`config.mk`:
```
export PLATFORM = asap7
export DESIGN_NAME = mips_main_control_flat
export DESIGN_NICKNAME = d
export VERILOG_FILES = /design/src/rtl/mips_main_control_if.sv /design/src/rtl/mips_main_control.sv /design/src/flat_wrapper.sv
export SDC_FILE = /design/constraint.sdc
export NUM_CORES = 1
export LEC_CHECK = 0
export ABC_AREA = 1
export ABC_CLOCK_PERIOD_IN_PS = 270
export BUFFER_PORTS_ARGS = -buffer_cell BUFx2_ASAP7_75t_R
export CAP_MARGIN = 20
export CORE_UTILIZATION = 54
export CORNER = TC
export DETAILED_ROUTE_END_ITERATION = 10
export PLACE_DENSITY = 0.81
export SLEW_MARGIN = 40
export SYNTH_ARGS = -nofsm -noshare
export SYNTH_HDL_FRONTEND = slang
export SYNTH_SLANG_ARGS = --single-unit
```
`constraint.sdc`:
```
# times in ps, capacitances in fF
create_clock -name i_clk -period 270 [get_ports i_clk]
set_clock_uncertainty 10 [all_clocks]
set_input_delay 13.5 -clock i_clk [delete_from_list [all_inputs] [get_ports i_clk]]
set_output_delay 13.5 -clock i_clk [all_outputs]
set_load 3 [all_outputs]
```
`src/rtl/mips_main_control_if.sv`:
```
// Control bundle between the multi-cycle main control FSM and the MIPS datapath.
//   opcode, mem_ready    : datapath -> control (IR[31:26], memory handshake)
//   alu_op .. mem_to_reg : control -> datapath enables and mux selects
//   fault, state         : control -> fault pulse and debug state
// master = the control FSM, slave = the datapath side.
interface mips_main_control_if;
  logic [5:0] opcode;
  logic       mem_ready;
  logic [2:0] alu_op;
  logic       alu_src_a;
  logic [1:0] alu_src_b;
  logic       imm_zext;
  logic [1:0] pc_src;
  logic       pc_write;
  logic       pc_write_cond;
  logic       branch_ne;
  logic       iord;
  logic       mem_read;
  logic       mem_write;
  logic       ir_write;
  logic       reg_write;
  logic       reg_dst;
  logic       mem_to_reg;
  logic [1:0] fault;
  logic [3:0] state;

  modport master (
    input  opcode, mem_ready,
    output alu_op, alu_src_a, alu_src_b, imm_zext, pc_src, pc_write, pc_write_cond,
           branch_ne, iord, mem_read, mem_write, ir_write, reg_write, reg_dst,
           mem_to_reg, fault, state
  );

  modport slave (
    output opcode, mem_ready,
    input  alu_op, alu_src_a, alu_src_b, imm_zext, pc_src, pc_write, pc_write_cond,
           branch_ne, iord, mem_read, mem_write, ir_write, reg_write, reg_dst,
           mem_to_reg, fault, state
  );
endinterface

```
`src/rtl/mips_main_control.sv`:
```
// Multi-cycle MIPS main control FSM: fetch/decode/execute/mem/writeback sequencing,
// memory ready handshake with a watchdog that raises a bus-timeout fault.
//   i_clk : clock, rising edge
//   i_rst : synchronous reset, active-high (forces all outputs to 0 that cycle)
//   bus   : control bundle (opcode/mem_ready in, datapath controls/fault/state out)
// Outputs are a Moore decode of the state; only ir_write/pc_write in FETCH follow mem_ready.
module mips_main_control #(
  parameter int unsigned TIMEOUT_W   = 8,
  parameter int unsigned MEM_TIMEOUT = 255
) (
  input  logic                 i_clk,
  input  logic                 i_rst,
  mips_main_control_if.master  bus
);

  typedef enum logic [3:0] {
    FETCH    = 4'd0,
    DECODE   = 4'd1,
    MEM_ADDR = 4'd2,
    MEM_RD   = 4'd3,
    MEM_WB   = 4'd4,
    MEM_WR   = 4'd5,
    EXEC_R   = 4'd6,
    R_WB     = 4'd7,
    EXEC_I   = 4'd8,
    I_WB     = 4'd9,
    BRANCH   = 4'd10,
    JUMP     = 4'd11,
    FAULT    = 4'd12
  } state_t;

  localparam logic [5:0] OP_RTYPE = 6'b000000;
  localparam logic [5:0] OP_J     = 6'b000010;
  localparam logic [5:0] OP_BEQ   = 6'b000100;
  localparam logic [5:0] OP_BNE   = 6'b000101;
  localparam logic [5:0] OP_ADDIU = 6'b001001;
  localparam logic [5:0] OP_ANDI  = 6'b001100;
  localparam logic [5:0] OP_ORI   = 6'b001101;
  localparam logic [5:0] OP_XORI  = 6'b001110;
  localparam logic [5:0] OP_LW    = 6'b100011;
  localparam logic [5:0] OP_SW    = 6'b101011;

  localparam logic [1:0] FAULT_ILLEGAL = 2'b01;
  localparam logic [1:0] FAULT_BUS     = 2'b10;

  // Last wait cycle: without ready here the access is abandoned.
  localparam logic [TIMEOUT_W-1:0] WDOG_LAST = TIMEOUT_W'(MEM_TIMEOUT - 1);

  state_t               state_q, state_d;
  logic [TIMEOUT_W-1:0] wdog_q, wdog_d;
  logic [1:0]           fault_q, fault_d;

  logic [2:0] alu_op;
  logic       alu_src_a;
  logic [1:0] alu_src_b;
  logic       imm_zext;
  logic [1:0] pc_src;
  logic       pc_write;
  logic       pc_write_cond;
  logic       branch_ne;
  logic       iord;
  logic       mem_read;
  logic       mem_write;
  logic       ir_write;
  logic       reg_write;
  logic       reg_dst;
  logic       mem_to_reg;
  logic [1:0] fault;
  logic [3:0] state_out;
  logic [2:0] imm_op;
  logic       imm_zx;

  // State, watchdog and latched fault code
  always_ff @(posedge i_clk) begin
    if (i_rst) begin
      state_q <= FETCH;
      wdog_q  <= '0;
      fault_q <= '0;
    end else begin
      state_q <= state_d;
      wdog_q  <= wdog_d;
      fault_q <= fault_d;
    end
  end

  // Logical-immediate ALU op and extension mode
  always_comb begin
    imm_op = 3'b000;
    imm_zx = 1'b0;
    case (bus.opcode)
      OP_ANDI: begin imm_op = 3'b100; imm_zx = 1'b1; end
      OP_ORI:  begin imm_op = 3'b101; imm_zx = 1'b1; end
      OP_XORI: begin imm_op = 3'b110; imm_zx = 1'b1; end
      default: begin imm_op = 3'b000; imm_zx = 1'b0; end
    endcase
  end

  // Next state and output decode; watchdog defaults to clear so any transition resets it
  always_comb begin
    state_d       = state_q;
    wdog_d        = '0;
    fault_d       = fault_q;
    alu_op        = 3'b000;
    alu_src_a     = 1'b0;
    alu_src_b     = 2'b00;
    imm_zext      = 1'b0;
    pc_src        = 2'b00;
    pc_write      = 1'b0;
    pc_write_cond = 1'b0;
    branch_ne     = 1'b0;
    iord          = 1'b0;
    mem_read      = 1'b0;
    mem_write     = 1'b0;
    ir_write      = 1'b0;
    reg_write     = 1'b0;
    reg_dst       = 1'b0;
    mem_to_reg    = 1'b0;
    fault         = 2'b00;
    state_out     = state_q;

    case (state_q)
      FETCH: begin
        mem_read  = 1'b1;
        alu_src_b = 2'b01;
        if (bus.mem_ready) begin
          ir_write = 1'b1;
          pc_write = 1'b1;
          state_d  = DECODE;
        end else if (wdog_q == WDOG_LAST) begin
          fault_d = FAULT_BUS;
          state_d = FAULT;
        end else begin
          wdog_d = wdog_q + TIMEOUT_W'(1);
        end
      end
      DECODE: begin
        alu_src_b = 2'b11;
        case (bus.opcode)
          OP_RTYPE:                           state_d = EXEC_R;
          OP_LW, OP_SW:                       state_d = MEM_ADDR;
          OP_BEQ, OP_BNE:                     state_d = BRANCH;
          OP_J:                               state_d = JUMP;
          OP_ADDIU, OP_ANDI, OP_ORI, OP_XORI: state_d = EXEC_I;
          default: begin
            fault_d = FAULT_ILLEGAL;
            state_d = FAULT;
          end
        endcase
      end
      MEM_ADDR: begin
        alu_src_a = 1'b1;
        alu_src_b = 2'b10;
        alu_op    = 3'b011;
        state_d   = (bus.opcode == OP_SW) ? MEM_WR : MEM_RD;
      end
      MEM_RD, MEM_WR: begin
        iord      = 1'b1;
        mem_read  = (state_q == MEM_RD);
        mem_write = (state_q == MEM_WR);
        if (bus.mem_ready) begin
          state_d = (state_q == MEM_RD) ? MEM_WB : FETCH;
        end else if (wdog_q == WDOG_LAST) begin
          fault_d = FAULT_BUS;
          state_d = FAULT;
        end else begin
          wdog_d = wdog_q + TIMEOUT_W'(1);
        end
      end
      MEM_WB: begin
        reg_write  = 1'b1;
        mem_to_reg = 1'b1;
        state_d    = FETCH;
      end
      EXEC_R: begin
        alu_src_a = 1'b1;
        alu_op    = 3'b010;
        state_d   = R_WB;
      end
      R_WB: begin
        reg_write = 1'b1;
        reg_dst   = 1'b1;
        state_d   = FETCH;
      end
      EXEC_I: begin
        alu_src_a = 1'b1;
        alu_src_b = 2'b10;
        alu_op    = imm_op;
        imm_zext  = imm_zx;
        state_d   = I_WB;
      end
      I_WB: begin
        reg_write = 1'b1;
        alu_op    = imm_op;
        imm_zext  = imm_zx;
        state_d   = FETCH;
      end
      BRANCH: begin
        alu_src_a     = 1'b1;
        alu_op        = 3'b001;
        pc_write_cond = 1'b1;
        pc_src        = 2'b01;
        branch_ne     = (bus.opcode == OP_BNE);
        state_d       = FETCH;
      end
      JUMP: begin
        pc_write = 1'b1;
        pc_src   = 2'b10;
        state_d  = FETCH;
      end
      FAULT: begin
        fault   = fault_q;
        state_d = FETCH;
      end
      default: state_d = FETCH;
    endcase

    // Reset cycle: quiet bus regardless of the stale state
    if (i_rst) begin
      alu_op        = 3'b000;
      alu_src_a     = 1'b0;
      alu_src_b     = 2'b00;
      imm_zext      = 1'b0;
      pc_src        = 2'b00;
      pc_write      = 1'b0;
      pc_write_cond = 1'b0;
      branch_ne     = 1'b0;
      iord          = 1'b0;
      mem_read      = 1'b0;
      mem_write     = 1'b0;
      ir_write      = 1'b0;
      reg_write     = 1'b0;
      reg_dst       = 1'b0;
      mem_to_reg    = 1'b0;
      fault         = 2'b00;
      state_out     = 4'd0;
    end
  end

  assign bus.alu_op        = alu_op;
  assign bus.alu_src_a     = alu_src_a;
  assign bus.alu_src_b     = alu_src_b;
  assign bus.imm_zext      = imm_zext;
  assign bus.pc_src        = pc_src;
  assign bus.pc_write      = pc_write;
  assign bus.pc_write_cond = pc_write_cond;
  assign bus.branch_ne     = branch_ne;
  assign bus.iord          = iord;
  assign bus.mem_read      = mem_read;
  assign bus.mem_write     = mem_write;
  assign bus.ir_write      = ir_write;
  assign bus.reg_write     = reg_write;
  assign bus.reg_dst       = reg_dst;
  assign bus.mem_to_reg    = mem_to_reg;
  assign bus.fault         = fault;
  assign bus.state         = state_out;

endmodule

```
`src/flat_wrapper.sv`:
```
// flat-port wrapper written by rule: the top's interface ports become plain ports
module mips_main_control_flat 
#(
  parameter int unsigned TIMEOUT_W   = 8,
  parameter int unsigned MEM_TIMEOUT = 255
)
  (i_clk, i_rst, bus_opcode, bus_mem_ready, bus_alu_op, bus_alu_src_a, bus_alu_src_b, bus_imm_zext, bus_pc_src, bus_pc_write, bus_pc_write_cond, bus_branch_ne, bus_iord, bus_mem_read, bus_mem_write, bus_ir_write, bus_reg_write, bus_reg_dst, bus_mem_to_reg, bus_fault, bus_state);
  mips_main_control_if bus_i ();
  input  logic i_clk;
  input  logic i_rst;
  input wire logic [$bits(bus_i.opcode)-1:0] bus_opcode;
  input wire logic [$bits(bus_i.mem_ready)-1:0] bus_mem_ready;
  output wire logic [$bits(bus_i.alu_op)-1:0] bus_alu_op;
  output wire logic [$bits(bus_i.alu_src_a)-1:0] bus_alu_src_a;
  output wire logic [$bits(bus_i.alu_src_b)-1:0] bus_alu_src_b;
  output wire logic [$bits(bus_i.imm_zext)-1:0] bus_imm_zext;
  output wire logic [$bits(bus_i.pc_src)-1:0] bus_pc_src;
  output wire logic [$bits(bus_i.pc_write)-1:0] bus_pc_write;
  output wire logic [$bits(bus_i.pc_write_cond)-1:0] bus_pc_write_cond;
  output wire logic [$bits(bus_i.branch_ne)-1:0] bus_branch_ne;
  output wire logic [$bits(bus_i.iord)-1:0] bus_iord;
  output wire logic [$bits(bus_i.mem_read)-1:0] bus_mem_read;
  output wire logic [$bits(bus_i.mem_write)-1:0] bus_mem_write;
  output wire logic [$bits(bus_i.ir_write)-1:0] bus_ir_write;
  output wire logic [$bits(bus_i.reg_write)-1:0] bus_reg_write;
  output wire logic [$bits(bus_i.reg_dst)-1:0] bus_reg_dst;
  output wire logic [$bits(bus_i.mem_to_reg)-1:0] bus_mem_to_reg;
  output wire logic [$bits(bus_i.fault)-1:0] bus_fault;
  output wire logic [$bits(bus_i.state)-1:0] bus_state;
  assign bus_i.opcode = bus_opcode;
  assign bus_i.mem_ready = bus_mem_ready;
  assign bus_alu_op = bus_i.alu_op;
  assign bus_alu_src_a = bus_i.alu_src_a;
  assign bus_alu_src_b = bus_i.alu_src_b;
  assign bus_imm_zext = bus_i.imm_zext;
  assign bus_pc_src = bus_i.pc_src;
  assign bus_pc_write = bus_i.pc_write;
  assign bus_pc_write_cond = bus_i.pc_write_cond;
  assign bus_branch_ne = bus_i.branch_ne;
  assign bus_iord = bus_i.iord;
  assign bus_mem_read = bus_i.mem_read;
  assign bus_mem_write = bus_i.mem_write;
  assign bus_ir_write = bus_i.ir_write;
  assign bus_reg_write = bus_i.reg_write;
  assign bus_reg_dst = bus_i.reg_dst;
  assign bus_mem_to_reg = bus_i.mem_to_reg;
  assign bus_fault = bus_i.fault;
  assign bus_state = bus_i.state;
  mips_main_control #(.TIMEOUT_W(TIMEOUT_W), .MEM_TIMEOUT(MEM_TIMEOUT)) u_core (.i_clk(i_clk), .i_rst(i_rst), .bus(bus_i));
endmodule
```
After elaboration in Yosys (flattened, before gate mapping)
Cells that the tools add are included.

storage, ports and cells
  bits in registers = 14

cells by class
  add/sub/neg operators = 1
  bitwise logic cells = 1
  reduce and logical (&&, ||, !) cells = 16
  equal/unequal tests = 25
  mux-type cells = 47

operator list
  operator                                              count
  equality test 6 x 4 -> 1 bit (second input constant)  4
  2-to-1 mux 1 bit                                      24
  case mux 4 bit (6 select lines)                       1
  equality test 4 bit (second input constant)           5
  case mux 4 bit (5 select lines)                       1
  equality test 4 x 3 -> 1 bit (second input constant)  4
  2-to-1 mux 4 bit                                      4
  2-to-1 mux 2 bit                                      7
  equality test 6 x 3 -> 1 bit (second input constant)  2
  equality test 6 bit (second input constant)           2
  case mux 3 bit (4 select lines)                       1
  OR reduction 4 bit                                    3
  OR reduction 10 bit                                   1
  OR reduction 2 bit                                    5
  2-to-1 mux 3 bit                                      3
  case mux 3 bit (3 select lines)                       1
  OR reduction 3 bit                                    3
  adder 8 x 1 -> 8 bit (second input constant)          1
  equality test 4 x 2 -> 1 bit (second input constant)  2
  equality test 8 bit (second input constant)           1
  case mux 2 bit (2 select lines)                       2
  equality test 6 x 2 -> 1 bit (second input constant)  1
  logical NOT 6 bit                                     1
  case mux 2 bit (3 select lines)                       1
  other kinds (8)                                       10

Longest topological paths before layout
Gate-level depths: netlist (run 1).

  word-level depth = 5
  gate-level depth with buffers = 9
  depth with buffers taken out = 8

Worst setup path before layout (run 1)
OpenSTA, ideal clock, no wires.

  kind = register to register
  start = reg u_core.state_q[0]
  end = reg u_core.wdog_q[2]
  setup slack = 32.5 ps
  buffers on the path = 1
  arrival = 206.3 ps
  data required time = 238.8 ps
  cell stages (with the launch flop) = 8
  clock period less this slack = 237.5 ps
  cells stage by stage = DFFHQNx1 > BUFx6f > INVx1 > AND4x2 > OAI21x1 > NOR2x2 > NAND2x2 > AOI21x1

on the way
  longest elaborated chain between the ends = 4

ends and longest elaborated chain
  item                                                        line                      RTL
  start: declaration                                          mips_main_control.sv:49   state_t state_q, state_d;
  start signal: assignment                                    mips_main_control.sv:80   state_q <= state_d;
  equality test 4 x 3 -> 1 bit, or another cell as far along  mips_main_control.sv:121  case (state_q)
  OR reduction 3 bit (no line) *                              --
  NOT 1 bit (no line) *                                       --
  OR reduction 4 bit (no line) *                              --
  end signal: assignment                                      mips_main_control.sv:81   wdog_q <= wdog_d;
  end: declaration                                            mips_main_control.sv:50   logic [TIMEOUT_W-1:0] wdog_q, wdog_d;

Mark *: on every way between the ends. The rest lies on a longest branch, timed or not.
A chain may end at the register's enable or synchronous reset.

Worst setup path in the final report (run 1)
  start = reg u_core.state_q[2]
  end = out bus_imm_zext

on the way
  longest elaborated chain between the ends = 4

ends and longest elaborated chain
  item                            line                      RTL
  equality test 4 bit             mips_main_control.sv:121
  OR reduction 2 bit (no line) *  --
  2-to-1 mux 1 bit *              mips_main_control.sv:121
  2-to-1 mux 1 bit *              mips_main_control.sv:218  if (i_rst) begin
  end: declaration                flat_wrapper.sv:16        output wire logic [$bits(bus_i.imm_zext)-1:0] bus_imm_zext;

Marked as above.

==> results of run 1 <==
-- power by group --
| part | leakage, nW | internal [W] | switching, W |
|---|---|---|---|
| combinational | 20.5 | 0.000106 | 0.000125 |
| clock | 0.341 | 0.0000182 | 0.0000206 |
| sequential | 3.19 | 0.0000783 | 0.00000779 |
-- sequential cells by signal (all words and copies together) (netlist names) --
register and flops:
u_core.fault_q 2, u_core.state_q 4, u_core.wdog_q 8
-- placed cells by master, fill, tap and decap left out, types with 12 or more instances in the layout --
| master | n |
|---|---|
| AND3x1 | 20 |
| DFFHQNx1 | 12 |
| BUFx3 | 18 |
| INVx1 | 31 |
| NOR2x1 | 24 |
| AND2x2 | 12 |
| NAND2x1 | 15 |
| BUFx2 | 33 |
| AOI21x1 | 13 |
-- critical path: cells and delay by family, from the launching register on --
| kind | cells | cell delay (ps) |
|---|---|---|
| flip-flops | 1 | 69 |
| buffers and inverters | 2 | 56 |
| AND/OR/NAND/NOR | 3 | 83 |
-- cell families after synthesis --
logic type,count (synthesis)
AND/OR/NAND/NOR,89
buffers and inverters,41
flip-flops,14
AO/OA/AOI/OAI,32
XOR/XNOR,2
-- per-layer routing --
layer	part of all wire	up-vias
M7	0	-
M4	0.099	19
M5	0.046	0
M6	0	0
M2	0.36	823
M3	0.49	84
M1	-	661
-- through the flow --
| stage | instance area [µm²] | hold slack, ps | power [W] | setup WS, ps |
|---|---|---|---|---|
| final | 23.72 | 7.463 | 0.0003557 | -6.333 |
| after floorplan | 18.59 | 22.65 | 0.0002584 | 32.53 |
| after global placement | 22.00 | 33.35 | 0.0002839 | 21.66 |
| after global routing | 23.72 | 8.173 | 0.0003674 | -14.81 |
| after CTS | 23.26 | 5.249 | 0.0003419 | -4.287 |
| after detailed placement | 22.00 | 33.82 | 0.0002857 | 17.84 |
-- area by class of cell --
class                   count  share of cell area
flip-flops and latches     14              0.1733
well taps                  42             0.05163
repair buffers             51              0.1770
clock buffers               4             0.01414
inverters                  33             0.06269
multi-input cells         123              0.5212
-- timing repair --
action	CTS	global route
pin swaps	1	0
setup buffers	6	3
resized for setup	6	5
cloned	0	0
hold endpoints to repair	2	0
hold buffers	2	0
endpoints found under the setup margin	8	9
-- worst min path at each step --
stage	start	end	slack (ps)
final	bus_mem_ready	u_core.state_q[2]$_SDFF_PP0_	7
after global routing	bus_mem_ready	u_core.state_q[2]$_SDFF_PP0_	8
after CTS	bus_mem_ready	u_core.state_q[2]$_SDFF_PP0_	5
after detailed placement	i_rst	u_core.fault_q[0]$_SDFFE_PP0P_	34
after global placement	i_rst	u_core.fault_q[0]$_SDFFE_PP0P_	33
after floorplan	i_rst	u_core.fault_q[0]$_SDFFE_PP0P_	23
==> results.tsv, run 1 <==
stage	metric	value	unit
run_status	status	finished with violations	
run_status	violations	negative setup slack	
pwr	power_density	15000	nW/µm²
synth	synth-async-reset-ratio	0	
synth	yosys.area_share.simple	0.4471	
synth	synth-compound-area-share	0.1914	
grt	m2_usage	0.1702	
final_layout	instances_no_fill	267	
synth	ys_types	29	
synth	syn_area	18.59	µm²
clock_tree	clock_sinks	14	
sta	setup_tns	-15.46	ps
synth	synth_most_common_cell	INVx1	
synth	synth_xor_area_frac	0.01725	
die	core_area	33.07	µm²
placed_design	placed_cells	252	
synth	syn_nets	187	
grt	first_global_vias	1528	
die	die_y	7.867	µm
worst_setup_path	cp.arrival	253	ps
min_path	min_path_cells	5	
placed_design	gp_congestion	0.4745	
synth	synth_comb_area_leader	simple AND/OR/NAND/NOR gates	
sta	relSlewSlack	0.8408	
sta	max_freq	3619	MHz
worst_setup_path	r2r_start	u_core.state_q[3]$_SDFF_PP0_	
synth	yosys.area.top_type	DFFHQNx1	
clock_tree	cts_tree	built	
synth	synthCells	178	
routing	dr.first_iter.drc_count	15	
worst_setup_path	crit_fanout	7	
worst_setup_path	crit_path_end	bus_imm_zext	
sta	rsz0062_at_grt	yes	
final_layout	diodes	0	
worst_setup_path	endpoint_kind	output pin	
die	start_util	0.5622	
synth	synth-main-ff-cell	DFFHQNx1	
routing	wl_m3	195	µm
placed_design	dpl.hpwl	320.8	µm
clock_tree	clk_pin_slew_worst_paths	26	ps
routing	via_per_inst	5.944	
routing	finalWirelength	394	µm
synth	synth-adder-area-share	0	
sta	setup_viol	3	
routing	wl_per_cell	1.476	µm
sta	period_share	1.023	
worst_setup_path	worstPathCellList	BUFx3 > AND3x1 > AND2x2 > AND3x1 > BUFx3	
die	die_w	7.867	µm
routing	wl_m4	39	µm
sta	post-route-min-period	276.3	ps
min_path	min_path_type	primary input to flop	
grt	grt_max_degree	10	
routing	drc	0	
synth	synth_top_area_share	0.2196	
clock_tree	cts_max_path_buffers	2	
routing	m2_length	140	µm
grt	grt_pass1_wl	630	µm
worst_setup_path	cp.required	247	ps
clock_tree	clock-root-buffer	BUFx2	
worst_setup_path	reg2reg_setup_slack	13	ps
pwr	leakage	24.00	nW
clock_tree	cts.htree.levels	1	
worst_setup_path	critPathKind	flop to output pin	
final_layout	seqCellArea	4.112	µm²
routing	drt-pass1-iter-count	2	
grt	grt_overflow	0	
synth	ys_top_cells_by_count	31 x INVx1, 24 x NOR2x1, 21 x AND3x1	
final_layout	drive_above_1_share	0.3867	
die	row_count	21	
synth	ys.warnings.count	1	
placed_design	portBuffers	33	
final_layout	multi_input_area	12.36	µm²
sta	slew_viol_final	0	
final_layout	num-nets-final	235	
die	ios	34	
synth	synthTopCellsByArea	DFFHQNx1 22%, NOR2x1 11%, AND3x1 9.9%, AOI21x1 8.2%, INVx1 7.3%	
grt	grt.total_usage	0.08067	
grt	busiest_layer	M3	
synth	syn_avg_cell_area	0.1044	µm²
worst_setup_path	reg2reg_depth	7	
run	maxCapViolCount	0	
synth	synth_seq_area_share	0.2196	
worst_setup_path	slowest_stage	DFFHQNx1	
sta	finalHoldViolations	0	
worst_setup_path	cpPeakStageDelay	69	ps
grt	grt_use_m3	0.1739	
clock_tree	numCtsBuffers	3	
sta	setup_ws	-6.333	ps
worst_setup_path	critPathLaunchType	flop	
worst_setup_path	worstReg2RegEnd	u_core.wdog_q[0]$_SDFF_PP0_	
final_layout	area_growth	27.60	%
sta	worst_slew_pin_slew	50.96	ps
pwr	vdd_drop_max	10.41	mV
synth	ys_seq_elements	14	
final_layout	fillerInstances	173	
routing	antenna_left	0	
worst_setup_path	startpoint	u_core.state_q[2]$_SDFF_PP0_	
final_layout	finish.utilization	0.7174	
grt	m4_usage	0.02569	
routing	vias	1587	
clock_tree	clock_latency	43	ps
die	dieArea	61.89	µm²
Power figures use the tool's default switching activity.
==> run 2: changes to the inputs <==
--- a/config.mk
+++ b/config.mk
@@ -9,10 +9,9 @@
 export ABC_CLOCK_PERIOD_IN_PS = 270
 export BUFFER_PORTS_ARGS = -buffer_cell BUFx2_ASAP7_75t_R
 export CAP_MARGIN = 20
-export CORE_UTILIZATION = 54
+export CORE_UTILIZATION = 30
 export CORNER = TC
 export DETAILED_ROUTE_END_ITERATION = 10
-export PLACE_DENSITY = 0.81
 export SLEW_MARGIN = 40
 export SYNTH_ARGS = -nofsm -noshare
 export SYNTH_HDL_FRONTEND = slang
==> results.tsv, run 2 (same netlist as run 1, synthesis figures left out) <==
stage	metric	value	unit
run_status	status	complete, no violations	
sta	post-route-min-period	264.6	ps
routing	antenna_left	0	
final_layout	seqCellArea	4.112	µm²
sta	finalHoldViolations	0	
sta	setup_tns	0	ps
worst_setup_path	crit_fanout	7	
pwr	power_switching	0.0001528	W
routing	vias	1558	
clock_tree	cts.htree.levels	1	
worst_setup_path	cpPeakStageDelay	71	ps
pwr	combPwrFrac	0.648	
final_layout	layout_commonest_cell	BUFx2	
pwr	vdd_drop_max	3.060	mV
pwr	leakage	25.05	nW
placed_design	gp_congestion	0.5460	
die	dieArea	97.44	µm²
placed_design	dpl.hpwl	308.9	µm
routing	via_per_inst	5.525	
clock_tree	cts_max_path_buffers	2	
final_layout	area_growth	32.15	%
grt	first_global_vias	1426	
placed_design	portBuffers	33	
grt	grt_pass1_wl	606	µm
die	die_w	9.871	µm
pwr	power_density	14520	nW/µm²
pwr	p_sw_frac	0.4284	
worst_setup_path	cp_common_cell	AND2x2	
routing	m2_length	170	µm
worst_setup_path	cp.arrival	241	ps
worst_setup_path	critPathKind	flop to output pin	
worst_setup_path	endpoint_kind	output pin	
clock_tree	clock_latency	42	ps
pwr	power_frac_seq	0.244	
final_layout	diodes	0	
clock_tree	clock_sinks	14	
pwr	internal-power	0.0002039	W
die	core_area	59.19	µm²
routing	dr.first_iter.drc_count	5	
clock_tree	numCtsBuffers	3	
final_layout	num-nets-final	236	
final_layout	fillerInstances	330	
grt	grt_max_degree	13	
sta	period_share	0.9802	
die	start_util	0.3140	
clock_tree	cts_tree	built	
worst_setup_path	worstPathCellList	BUFx6f > AND2x2 > AND2x2 > OA21x2 > BUFx2	
worst_setup_path	cp.required	247	ps
sta	rsz0062_at_grt	yes	
final_layout	drive_above_1_share	0.4071	
die	row_count	28	
pwr	power_frac_clock	0.107	
routing	finalWirelength	378	µm
grt	grt_overflow	0	
routing	wl_per_cell	1.340	µm
routing	drc	0	
worst_setup_path	slowest_stage	DFFHQNx2	
run	maxCapViolCount	0	
final_layout	layout_common_cells	33 x BUFx2, 29 x INVx1, 23 x NOR2x1	
sta	max_freq	3779	MHz
routing	wl_m3	165	µm
final_layout	top_regs	u_core.wdog_q x8, u_core.state_q x4, u_core.fault_q x2	
routing	drt-pass1-iter-count	2	
clock_tree	clk_pin_slew_worst_paths	26	ps
sta	slew_viol_final	0	
min_path	min_path_type	primary input to flop	
die	die_y	9.871	µm
sta	worst_slew_pin_slew	84.50	ps
clock_tree	clock-root-buffer	BUFx2	
final_layout	multi_input_area	12.48	µm²
final_layout	largest_register_ffs	8	
sta	setup_viol	0	
final_layout	regMostFlops	u_core.wdog_q	
worst_setup_path	critPathLaunchType	flop	
sta	relSlewSlack	0.7359	
routing	wl_m4	31	µm
pwr	p_total	0.0003567	W
die	ios	34	
grt	grt.total_usage	0.04669	
-- run 2: cell type report --
type | instances | area share
repair buffers | 52 | 0.1828
multi-input cells | 123 | 0.5080
inverters | 33 | 0.06172
flip-flops and latches | 14 | 0.1674
clock buffers | 4 | 0.01365
well taps | 56 | 0.06647
-- run 2: through the flow --
stage | cells | hold slack (ps) | worst slack [ps] | cell area (µm²) | utilization
after floorplan | 178 | 22.65 | 32.53 | 18.59 | -
after global placement | 266 | 33.64 | 13.24 | 22.41 | 0.3786
after detailed placement | 266 | 33.89 | 12.04 | 22.41 | 0.3786
after CTS | 277 | 5.831 | -0.6649 | 23.50 | 0.3970
after global routing | 282 | 7.165 | -3.810 | 24.57 | 0.4150
final | 282 | 8.512 | 5.357 | 24.57 | 0.4150
-- run 2: per-layer routing --
layer	part of all wire	global-route usage
M3	0.44	0.08509
M2	0.45	0.1152
M6	0	0
M5	0.029	0.01421
M7	0	0
M4	0.082	0.01282
-- run 2: worst paths after layout --
kind,from,end,slack [ps],cells past startpoint
max reg2reg,u_core.state_q[2]$_SDFF_PP0_,u_core.wdog_q[1]$_SDFF_PP0_,12,7
max,u_core.state_q[2]$_SDFF_PP0_,bus_iord,5,5
min reg2reg,u_core.fault_q[1]$_SDFFE_PP0P_,u_core.fault_q[1]$_SDFFE_PP0P_,53,3
min,bus_opcode[3],u_core.state_q[2]$_SDFF_PP0_,9,5
-- run 2: worst max-delay path, delay by kind of cell (launching register included) --
kind / cells / cell delay, ps
DFF: 1 / 71
and+or+nand+nor: 2 / 54
buffers and inverters: 2 / 48
AOI/OAI and AO/OA: 1 / 24
-- run 2: power by group through the flow --
stage / Sequential (W) / Clock, W / Combinational [W]
after global placement: 0.0000930 / 0 / 0.000196
after detailed placement: 0.0000931 / 0 / 0.000196
after CTS: 0.0000863 / 0.0000388 / 0.000213
after global routing: 0.0000878 / 0.0000414 / 0.000242
final: 0.0000871 / 0.0000383 / 0.000231
after floorplan: 0.0000851 / 0 / 0.000173
-- run 2: what timing repair did --
action                                 in CTS  in global routing
hold buffers                                2                  0
setup buffers                               5                  5
cloned                                      0                  0
resized for setup                           4                 13
pin swaps                                   1                  0
setup endpoints to repair                   8                 10
endpoints found under the hold margin       2                  0
==> run 3: changes to the inputs <==
--- a/config.mk
+++ b/config.mk
@@ -5,13 +5,13 @@
 export SDC_FILE = /design/constraint.sdc
 export NUM_CORES = 1
 export LEC_CHECK = 0
-export ABC_AREA = 1
 export ABC_CLOCK_PERIOD_IN_PS = 270
 export BUFFER_PORTS_ARGS = -buffer_cell BUFx2_ASAP7_75t_R
 export CAP_MARGIN = 20
 export CORE_UTILIZATION = 30
 export CORNER = TC
 export DETAILED_ROUTE_END_ITERATION = 10
+export PLACE_DENSITY_LB_ADDON = 0.12
 export SLEW_MARGIN = 40
 export SYNTH_ARGS = -nofsm -noshare
 export SYNTH_HDL_FRONTEND = slang
==> results.tsv, run 3 <==
stage	metric	value	unit
synth	ys_top_cells_by_count	14 x DFFHQNx1, 12 x INVx1, 11 x AND2x2	
run_status	status	finished with violations	
clock_tree	cts_tree	built	
min_path	whs_endpoint	u_core.fault_q[0]$_SDFFE_PP0P_	
routing	antenna_left	0	
pwr	power_density	11750	nW/µm²
clock_tree	clock_latency	43	ps
synth	synth_seq_area_share	0.2377	
final_layout	seqCellArea	4.082	µm²
synth	synthCells	150	
sta	setup_viol	2	
clock_tree	cts.htree.levels	1	
synth	synth_xor_area_frac	0.04669	
placed_design	gp_congestion	0.5339	
final_layout	layout_common_cells	35 x BUFx3, 27 x BUFx2, 14 x DFFHQNx1	
sta	hold_ws	10.33	ps
min_path	min_path_type	primary input to flop	
synth	syn_nets	159	
grt	m2_usage	0.1205	
grt	grt_pass1_wl	665	µm
synth	synth-adder-area-share	0	
run	maxCapViolCount	0	
worst_setup_path	critPathKind	flop to output pin	
worst_setup_path	crit_fanout	5	
grt	first_global_vias	1505	
sta	rsz0062_at_grt	yes	
synth	synth_most_common_cell	DFFHQNx1	
clock_tree	cts_max_path_buffers	2	
sta	post-route-min-period	274.1	ps
die	start_util	0.3139	
routing	finalWirelength	419	µm
final_layout	largest_register_ffs	8	
clock_tree	numCtsBuffers	3	
routing	drc	0	
synth	syn_avg_cell_area	0.1145	µm²
synth	synth_comb_area_leader	simple AND/OR/NAND/NOR gates	
grt	grt_use_m3	0.1183	
final_layout	layout_commonest_cell	BUFx3	
routing	vias	1620	
grt	grt_max_degree	15	
worst_setup_path	cp.required	247	ps
synth	syn_area	17.18	µm²
min_path	min_path_cells	4	
die	dieArea	91.51	µm²
sta	slew_viol_final	0	
die	row_count	27	
sta	worst_slew_pin_slew	43.20	ps
placed_design	place_ws	13.79	ps
run_status	violations	negative setup slack	
routing	dr.first_iter.drc_count	18	
worst_setup_path	reg2reg_setup_slack	0.4	ps
worst_setup_path	worstReg2RegEnd	u_core.wdog_q[2]$_SDFF_PP0_	
sta	setup_ws	-4.135	ps
synth	synth-async-reset-ratio	0	
final_layout	multi_input_area	11.85	µm²
placed_design	dpl.hpwl	322.2	µm
grt	grt.total_usage	0.05707	
worst_setup_path	cp.arrival	251	ps
worst_setup_path	startpoint	u_core.state_q[0]$_SDFF_PP0_	
sta	relSlewSlack	0.8650	
final_layout	finish.utilization	0.4487	
final_layout	drive_above_1_share	0.5545	
worst_setup_path	reg2reg_depth	6	
final_layout	fillerInstances	287	
pwr	vdd_drop_max	2.294	mV
sta	finalHoldViolations	0	
clock_tree	clock-root-buffer	BUFx2	
routing	via_per_inst	6.113	
die	core_area	54.72	µm²
routing	drt-pass1-iter-count	2	
sta	max_freq	3648	MHz
die	ios	34	
synth	synth-main-ff-cell	DFFHQNx1	
final_layout	top_regs	u_core.wdog_q x8, u_core.state_q x4, u_core.fault_q x2	
routing	wl_per_cell	1.581	µm
synth	synth-compound-area-share	0.1783	
synth	ys_seq_elements	14	
placed_design	portBuffers	33	
clock_tree	clock_sinks	14	
synth	yosys.area.top_type	DFFHQNx1	
worst_setup_path	critPathLaunchType	flop	
worst_setup_path	endpoint_kind	output pin	
synth	ys_types	31	
sta	period_share	1.015	
synth	ys.warnings.count	1	
min_path	min-delay-start	i_rst	
final_layout	num-nets-final	221	
synth	synthTopCellsByArea	DFFHQNx1 24%, AND4x1 5.9%, AND2x2 5.6%, NOR2x1 5.1%, OR3x1 4.6%	
final_layout	regMostFlops	u_core.wdog_q	
die	die_y	9.566	µm
grt	grt_overflow	0	
grt	m4_usage	0.01194	
grt	busiest_layer	M2	
synth	yosys.area_share.simple	0.4550	
pwr	leakage	27.05	nW
die	die_w	9.566	µm
final_layout	area_growth	42.96	%
worst_setup_path	r2r_start	u_core.state_q[1]$_SDFF_PP0_	
final_layout	diodes	0	
synth	synth_top_area_share	0.2377	
clock_tree	clk_pin_slew_worst_paths	27	ps
[run 3: cell count changes after synthesis, sizes merged, moves of 5 or more]
cell | previous run | this run
OR3 | 3 | 9
AND3 | 21 | 14
INV | 33 | 13
OR5 | 0 | 6
AOI21 | 13 | 5
OAI21 | 6 | 1
NOR2 | 25 | 10
NAND2 | 16 | 6
OR2 | 2 | 7
AND4 | 4 | 10
[run 3: final cells by class]
cell class | count | area share
clock buffers | 4 | 0.01366
inverters | 13 | 0.02494
multi-input cells | 112 | 0.4828
flip-flops and latches | 14 | 0.1663
well taps | 54 | 0.06413
repair buffers | 68 | 0.2482
[run 3: worst max-delay path by stage]
stage | to | slack [ps] | cells past startpoint
after floorplan | u_core.wdog_q[2]$_SDFF_PP0_ | 3 | 5
after global routing | bus_branch_ne | -12 | 5
after global placement | u_core.wdog_q[3]$_SDFF_PP0_ | 16 | 5
after detailed placement | u_core.wdog_q[2]$_SDFF_PP0_ | 14 | 5
final | bus_branch_ne | -4 | 5
after CTS | bus_branch_ne | -4 | 5
[run 3: layer usage]
layer | vias to the layer above | share of wire | routed length (µm)
M1 | 660 | - | -
M4 | 31 | 0.064 | 27
M2 | 839 | 0.39 | 164
M5 | 0 | 0.055 | 23
M6 | 0 | 0 | 0
M7 | - | 0 | 0
M3 | 90 | 0.49 | 204
[run 3: cell families after synthesis]
group,count (synthesis)
compound gates,28
xor+xnor,5
buf+inv,24
flops,14
simple gates,79
[run 3: repair_timing]
item	CTS	global route
hold buffers	1	0
endpoints found under the setup margin	10	17
gates resized for setup	14	10
hold endpoints to repair	2	0
pin swaps	7	8
gates cloned	1	0
setup buffers	13	5
[run 3: stage by stage]
| step | TNS (ps) | area, µm² | cells | power [W] |
|---|---|---|---|---|
| 6_report | -5.136 | 24.55 | 265 | 0.0002885 |
| 5_1_grt | -73.85 | 24.55 | 265 | 0.0002980 |
| 4_1_cts | -4.091 | 23.74 | 260 | 0.0002763 |
| 3_5_place_dp | 0 | 21.84 | 242 | 0.0002247 |
| 3_3_place_gp | 0 | 21.84 | 242 | 0.0002245 |
| 2_1_floorplan | 0 | 17.18 | 150 | 0.0001865 |
[run 3: where the power goes]
| group | internal [W] | switching, W | leakage, nW |
|---|---|---|---|
| sequential | 0.0000724 | 0.00000489 | 3.09 |
| combinational | 0.0000913 | 0.0000805 | 23.6 |
| clock | 0.0000182 | 0.0000212 | 0.341 |
[run 3: critical path, stage by stage (launching register included)]
cell and delay [ps]:
DFFHQNx1 65, BUFx6f 25, AND4x1 32, AND2x2 23
AND5x1 40, BUFx3 22
